File: config.mk
export PLATFORM = ihp-sg13g2
export DESIGN_NAME = mcycle_unit
export DESIGN_NICKNAME = d
export VERILOG_FILES = /design/src/rtl/mcycle_unit.sv
export SDC_FILE = /design/constraint.sdc
export NUM_CORES = 1
export LEC_CHECK = 0
export ABC_CLOCK_PERIOD_IN_PS = 3300
export BUFFER_PORTS_ARGS = -buffer_cell sg13g2_buf_4
export CORE_MARGIN = 20
export CORE_UTILIZATION = 57
export CTS_CLUSTER_SIZE = 7
export DETAILED_ROUTE_END_ITERATION = 10
export GPL_ROUTABILITY_DRIVEN = 0
export HOLD_SLACK_MARGIN = 0.1
export PLACE_DENSITY = 0.86
export SLEW_MARGIN = 40
export SYNTH_ARGS = -nofsm -noshare
export SYNTH_HDL_FRONTEND = slang
export SYNTH_SLANG_ARGS = --single-unit
File: constraint.sdc
create_clock -name CLK -period 3.3 [get_ports CLK]
set_clock_uncertainty 0.2 [all_clocks]
set_input_delay 0.825 -clock CLK [delete_from_list [all_inputs] [get_ports CLK]]
set_output_delay 0.825 -clock CLK [all_outputs]
set_load 0.02 [all_outputs]
File: src/rtl/mcycle_unit.sv
// Iterative multiply/divide unit for the execute stage: one result bit per cycle,
// stalling the pipeline through Busy until the sign-corrected result is registered.
module mcycle_unit #(
  parameter int WIDTH = 32
) (
  input  logic             CLK,
  input  logic             RESETn,
  input  logic             Start,
  input  logic [1:0]       MCycleOp,
  input  logic [WIDTH-1:0] Operand1,
  input  logic [WIDTH-1:0] Operand2,
  output logic [WIDTH-1:0] Result1,
  output logic [WIDTH-1:0] Result2,
  output logic             Busy
);

  localparam int CW = (WIDTH > 1) ? $clog2(WIDTH) : 1;

  typedef enum logic [1:0] {IDLE, COMPUTING, DONE} stateT;

  stateT              stateReg, stateNext;
  logic [CW-1:0]      countReg;
  logic               opDivReg;
  logic               negQReg, negRReg, divZeroReg;
  logic [WIDTH-1:0]   aReg, bReg, loReg, rawOp1Reg;
  logic [WIDTH:0]     hiReg;
  logic [WIDTH-1:0]   result1Reg, result2Reg;

  // Operand conditioning at the start edge (signed ops use magnitudes)
  logic               isSigned, neg1, neg2;
  logic [WIDTH-1:0]   abs1, abs2;

  // One iteration of the shared datapath
  logic [WIDTH:0]     mulSum, divShift, divDiff;
  logic               divFits;
  logic [WIDTH:0]     hiNext;
  logic [WIDTH-1:0]   loNext;
  logic [2*WIDTH-1:0] prodMag, prodFix;
  logic [WIDTH-1:0]   quotFix, remFix, fin1, fin2;
  logic               lastIter;

  assign isSigned = ~MCycleOp[0];
  assign neg1     = isSigned & Operand1[WIDTH-1];
  assign neg2     = isSigned & Operand2[WIDTH-1];
  assign abs1     = neg1 ? -Operand1 : Operand1;
  assign abs2     = neg2 ? -Operand2 : Operand2;
  assign lastIter = (countReg == CW'(WIDTH - 1));

  always_comb begin
    mulSum   = hiReg + (loReg[0] ? {1'b0, aReg} : '0);
    divShift = {hiReg[WIDTH-1:0], loReg[WIDTH-1]};
    divFits  = (divShift >= {1'b0, bReg});
    divDiff  = divShift - {1'b0, bReg};
    hiNext   = hiReg;
    loNext   = loReg;
    if (!opDivReg) begin
      // hi:lo is the running product; the multiplier shifts out of lo
      hiNext = {1'b0, mulSum[WIDTH:1]};
      loNext = {mulSum[0], loReg[WIDTH-1:1]};
    end else if (divFits) begin
      hiNext = divDiff;
      loNext = {loReg[WIDTH-2:0], 1'b1};
    end else begin
      hiNext = divShift;
      loNext = {loReg[WIDTH-2:0], 1'b0};
    end
  end

  always_comb begin
    prodMag = {hiNext[WIDTH-1:0], loNext};
    prodFix = negQReg ? -prodMag : prodMag;
    quotFix = negQReg ? -loNext : loNext;
    remFix  = negRReg ? -hiNext[WIDTH-1:0] : hiNext[WIDTH-1:0];
    fin1    = prodFix[WIDTH-1:0];
    fin2    = prodFix[2*WIDTH-1:WIDTH];
    if (opDivReg) begin
      fin1 = divZeroReg ? '1 : quotFix;
      fin2 = divZeroReg ? rawOp1Reg : remFix;
    end
  end

  always_comb begin
    stateNext = stateReg;
    unique case (stateReg)
      IDLE:      if (Start) stateNext = COMPUTING;
      COMPUTING: if (lastIter) stateNext = DONE;
      DONE:      stateNext = IDLE;
      default:   stateNext = IDLE;
    endcase
  end

  always_ff @(posedge CLK) begin
    if (!RESETn) begin
      stateReg   <= IDLE;
      countReg   <= '0;
      result1Reg <= '0;
      result2Reg <= '0;
    end else begin
      stateReg <= stateNext;
      unique case (stateReg)
        IDLE: if (Start) begin
          opDivReg   <= MCycleOp[1];
          aReg       <= abs1;
          bReg       <= MCycleOp[1] ? abs2 : abs2;
          loReg      <= MCycleOp[1] ? abs1 : abs2;
          hiReg      <= '0;
          negQReg    <= neg1 ^ neg2;
          negRReg    <= neg1;
          divZeroReg <= (Operand2 == '0);
          rawOp1Reg  <= Operand1;
          countReg   <= '0;
        end
        COMPUTING: begin
          hiReg    <= hiNext;
          loReg    <= loNext;
          countReg <= countReg + 1'b1;
          if (lastIter) begin
            result1Reg <= fin1;
            result2Reg <= fin2;
          end
        end
        default: ;
      endcase
    end
  end

  assign Busy    = RESETn & (((stateReg == IDLE) & Start) | (stateReg == COMPUTING));
  assign Result1 = result1Reg;
  assign Result2 = result2Reg;

endmodule
==> results.yml, run 1 <==
drt:
  drc: 0
  wl_per_cell_um: 32.07
  postRouteAntennaNets: 0
  drt-initial-drc-count: 2893
  wl_metal4_mm: 18.85
  first_pass_iters: 6
  viasPerCell: 7.015
  metal3_length_mm: 46.74
  vias: 25820
  drt_wl_total_mm: 118.0
  metal2_length_mm: 51.42
finish:
  nNetsFinal: 3744
  final_util: 0.6934
  syn2layout_area_growth_pct: 18.90
  multi_input_area_um2: 23730
  num-fill-cells: 3093
  final-seq-area_um2: 11540
  drive_gt1_frac: 0.1079
  diodes: 0
  final_cells: 3680
grt:
  busiest_layer: "Metal2"
  grt_pass1_vias: 23230
  metal2_usage: 0.3928
  grt_first_pass_wirelength_mm: 171.4
  antenna_found_initial: 0
  metal4_usage: 0.03464
  grt_use_metal3: 0.2277
  grt_max_degree: 9
  track_usage: 0.1590
  grt-ovfl-total: 0
timing:
  max_slew.worst_pin.slew_ns: 0.5480
  setup_violations: 13
  finalMaxSlewViolations: 0
  fin_crit_ns: 3.389
  worst_slack_ns: -0.08918
  rsz0062_at_grt: "true"
  whs_ns: 0.09910
  period_share: 1.027
  max_freq_ghz: 0.2951
  drv_fanout: 0
  tns_ns: -0.6437
  finalHoldViolCount: 0
  maxSlewHeadroom: 0.7815
synthesis:
  synthCells: 3048
  yosysTopAreaCellShare: 0.2931
  synth_commonest_cells: "367 x o21ai_1, 343 x nand2_1, 259 x buf_1"
  ys_seq_area_frac: 0.2931
  yosysWarnings: 1
  ys_types: 38
  yosys.cell_count.top_type: "o21ai_1"
  synth_mux_area_frac: 0.05173
  yosysTopAreaCell: "dfrbpq_1"
  synth_comb_area_leader: "simple AND/OR/NAND/NOR gates"
  syn_avg_cell_area_um2: 12.89
  synth_area_leaders: "dfrbpq_1 29%, o21ai_1 8.5%, nand2_1 6.3%"
  ys.flop_type: "dfrbpq_1"
  synth-simple-area-share: 0.2716
  synth-seq-cells: 235
  netlist_area_um2: 39280
  synth-xor-area-share: 0.08055
  synth_compound_area_frac: 0.1932
die:
  die_h_um: 302.5
  die_w_um: 302.5
  die-area_um2: 91520
  core_um2: 67370
  tap_cells: 0
  rows: 68
  start_util: 0.5831
  io_pins: 134
outcome:
  status: "complete, but fails checks"
  violations: "negative setup slack"
clocking:
  cts.path.max_buffers: 3
  cts_max_level: 3
  tritoncts: "built"
  cts-buffers-inserted: 43
  clk_pin_slew_ns: 0.03
  clkSinkCount: 235
  root_buffer: "buf_8"
  clk_latency_ns: 0.33
worst_setup_path:
  critPathCaptureType: "flip-flop"
  cp_data_arrival_time_ns: 3.36
  rrSetupSlack_ns: -0.09
  crit_fanout: 8
  critPathKind: "reg2reg"
  reg2reg_depth: 22
  regToRegEndpoint: "Result2[31]"
  start_kind: "flip-flop"
  critPathRequiredTime_ns: 3.27
  reg2reg_from: "hiReg[18]"
placed_design:
  place_hpwl_mm: 93.13
  numPortBuffers: 133
  dp.cells: 3551
  place_ws_ns: -0.1360
power:
  p_leak_nw: 1631
  powerDensity_nw_per_um2: 302.3
  irDropWorstVdd_v: 0.007267
min_path:
  hp-start: "Result2[27]"
  hold_path.class: "reg2reg"
  whs_path_depth: 2
  holdPathEnd: "Result2[27]"
job:
  drv_cap: 0
final cells by class:
cell class                 instances  share of cell area
sequential                       235              0.2470
inverter                         111             0.01309
tie                              235             0.03651
clock buffer                      50             0.04390
multi-input combinational       2289              0.5080
timing repair buffer             760              0.1515
flip-flops by register name, summed over array words and instances, names as in the netlist, 5 cells and up:
name,flops
bReg,32
hiReg,33
aReg,32
Result1,32
countReg,5
rawOp1Reg,31
loReg,32
Result2,32
how the worst max path moves through the flow:
stage                 from     endpoint  slack, ns  depth (start not counted)
6_report         hiReg[18]  Result2[31]      -0.09                         22
5_1_grt           bReg[19]  Result2[14]      -0.21                         23
4_1_cts          hiReg[15]  Result2[31]    0.00005                         18
3_5_place_dp   Operand2[1]    loReg[24]      -0.14                         16
3_3_place_gp   Operand2[1]    loReg[31]      -0.05                         15
2_1_floorplan  Operand2[0]    loReg[31]       0.06                         17
cells in the final DEF, fill, tap and decap left out, drive strengths merged, types with 49 or more instances in the layout:
cell type | netlist | routed
a21o | 58 | 58
a21oi | 221 | 221
a221oi | 66 | 66
a22oi | 50 | 50
and2 | 73 | 73
buf | 412 | 801
dfrbpq | 235 | 235
inv | 111 | 111
mux2 | 112 | 112
nand2 | 345 | 345
nand2b | 85 | 85
nand3 | 103 | 103
nor2 | 215 | 215
nor2b | 53 | 53
nor3 | 84 | 84
nor4 | 49 | 49
o21ai | 367 | 367
tiehi | 1 | 235
xnor2 | 140 | 140
xor2 | 78 | 78
what timing repair did:
action                                  4_1_cts  5_1_grt
hold buffers                                  9        0
gates resized for setup                      10      116
endpoints found under the setup margin       15       28
setup buffers                                19       54
pin swaps                                    16       73
hold endpoints to repair                      9        0
through the flow:
step / area (µm²) / power, mW
6_report: 46710 / 14.12
3_5_place_dp: 43450 / 10.51
2_1_floorplan: 40980 / 8.830
4_1_cts: 45840 / 13.58
5_1_grt: 46710 / 14.64
3_3_place_gp: 43450 / 10.29
routing by layer:
metal,vias to the layer above,part of all wire
Metal4,104,0.16
Metal5,-,0.0086
Metal2,11700,0.44
Metal3,2482,0.40
Metal1,11530,-
logic make-up (layout without fill, tap and decap cells):
| family | Yosys count | count (layout) |
|---|---|---|
| other | 1 | 235 |
| muxes | 112 | 112 |
| AOI/OAI and AO/OA | 762 | 762 |
| DFF | 235 | 235 |
| and+or+nand+nor | 1197 | 1197 |
| buffers and inverters | 523 | 921 |
| xor gates and xnor gates | 218 | 218 |
power breakdown:
group	internal [mW]	total [mW]	switching, mW
registers	4.42	4.76	0.337
logic	2.50	6.36	3.86
clock network	1.97	3.00	1.02
worst max-delay path: stages, from the launching register on:
cell and delay [ns]:
dfrbpq_1 0.19, buf_1 0.13, nand2b_1 0.10, a21oi_1 0.11
nor2_2 0.13, nor2_1 0.07, o21ai_1 0.10, buf_2 0.11
and3_1 0.13, buf_2 0.14, buf_4 0.14, a21oi_1 0.09
nand3b_1 0.17, a221oi_1 0.14, buf_2 0.12, nand4_1 0.17
buf_4 0.15, buf_1 0.08, nor3_2 0.11, nand4_1 0.23
or4_1 0.22, and4_1 0.09, a221oi_1 0.11
Note: power is estimated with default switching activity, not from simulation.
==> inputs of run 2 (changes only) <==
Settings changed: PLACE_DENSITY 0.86 to 0.79.
==> results.yml, run 2 (synthesis results as in run 1) <==
outcome:
  status: "complete, but fails checks"
  violations: "negative setup slack"
die:
  die-area_um2: 91520
  core_um2: 67370
  die_w_um: 302.5
  rows: 68
  die_h_um: 302.5
  tap_cells: 0
  start_util: 0.5831
  io_pins: 134
power:
  powerDensity_nw_per_um2: 299.9
  p_leak_nw: 1605
  irDropWorstVdd_v: 0.008688
  total_power_mw: 13.86
drt:
  drt_wl_total_mm: 112.1
  first_pass_iters: 9
  viasPerCell: 6.817
  postRouteAntennaNets: 0
  wl_metal4_mm: 15.46
  metal2_length_mm: 50.53
  drt-initial-drc-count: 2350
  highest_layer: "Metal5"
  vias: 24790
  wl_per_cell_um: 30.83
  drc: 0
  metal3_length_mm: 45.64
timing:
  drv_fanout: 0
  max_freq_ghz: 0.2938
  worst_slack_ns: -0.1037
  max_slew.worst_pin.slew_ns: 0.6948
  finalHoldViolCount: 0
  finalMaxSlewViolations: 0
  setup_violations: 14
  rsz0062_at_grt: "true"
  period_share: 1.031
  fin_crit_ns: 3.404
  maxSlewHeadroom: 0.7229
  whs_ns: 0.09615
grt:
  grt_first_pass_wirelength_mm: 165.5
  grt_max_degree: 9
  track_usage: 0.1536
  grt-ovfl-total: 0
  antenna_found_initial: 0
  grt_pass1_vias: 22800
clocking:
  tritoncts: "built"
  cts_max_level: 3
  clk_pin_slew_ns: 0.03
  root_buffer: "buf_8"
  cts.path.max_buffers: 3
  clk_latency_ns: 0.32
  clkSinkCount: 235
  cts-buffers-inserted: 43
worst_setup_path:
  start_kind: "flip-flop"
  cp_data_arrival_time_ns: 3.39
  crit_fanout: 4
  critPathKind: "reg2reg"
  critPathRequiredTime_ns: 3.28
  critPathCaptureType: "flip-flop"
placed_design:
  place_hpwl_mm: 91.95
  dp.cells: 3528
  dpl-instance-area_um2: 43290
  numPortBuffers: 133
finish:
  final_cells: 3636
  top_register: "hiReg"
  layout_commonest_cell: "buf_1"
  fin_area_um2: 46210
  drive_gt1_frac: 0.1012
  num-fill-cells: 3323
  final_util: 0.6859
  multi_input_area_um2: 23690
  largest_reg_flops: 33
  syn2layout_area_growth_pct: 17.62
  layout_common_cells: "470 x buf_1, 367 x o21ai_1, 340 x nand2_1"
  final-seq-area_um2: 11530
  nNetsFinal: 3700
  diodes: 0
job:
  drv_cap: 0
min_path:
  hold_path.class: "reg2reg"
run 2: repair_timing:
item / in CTS / in global routing
pin swaps: 14 / 80
resized for setup: 13 / 73
hold buffers: 6 / 0
endpoints found under the setup margin: 14 / 29
setup buffers: 19 / 33
hold endpoints to repair: 6 / 0
run 2: worst max-delay path, stage by stage (launching register included):
cell	delay [ns]
dfrbpq_2	0.19
xnor2_1	0.12
nand4_1	0.19
or3_1	0.26
a21o_2	0.17
nand3_1	0.09
a21oi_2	0.12
a221oi_1	0.20
mux2_1	0.21
a221oi_1	0.22
buf_2	0.14
nand4_1	0.15
buf_4	0.13
or3_1	0.20
buf_8	0.11
nor4_2	0.11
a21oi_1	0.11
nor4_1	0.24
nor4_2	0.10
run 2: report_power, final:
group	internal, mW	switching (mW)
combinational	2.41	3.73
clock	1.97	0.992
sequential	4.42	0.328
run 2: layer usage:
metal / GRT usage / up-vias
Metal5: 0 / -
Metal3: 0.2236 / 1969
Metal1: - / 11470
Metal4: 0.03145 / 56
Metal2: 0.3788 / 11300
run 2: worst paths after layout:
check	end	start	cells after the start	slack, ns
max	Result2[24]	bReg[17]	18	-0.10
max reg2reg	Result2[24]	bReg[17]	18	-0.10
min	Result2[27]	Result2[27]	2	0.1
min reg2reg	Result2[27]	Result2[27]	2	0.1
run 2: final cells by class:
cell class | instances | area share
multi-input cells | 2289 | 0.5126
repair buffers | 716 | 0.1434
flip-flops and latches | 235 | 0.2495
clock buffers | 50 | 0.04437
inverters | 111 | 0.01323
tie cells | 235 | 0.03691
run 2: per-stage QoR:
step                setup TNS [ns]  setup WS (ns)
floorplan                        0        0.06014
global placement          -0.09081       -0.04731
detailed placement         -0.8874        -0.1239
CTS                       -0.01723       -0.01723
global route                -4.062        -0.2605
finish                     -0.9124        -0.1037
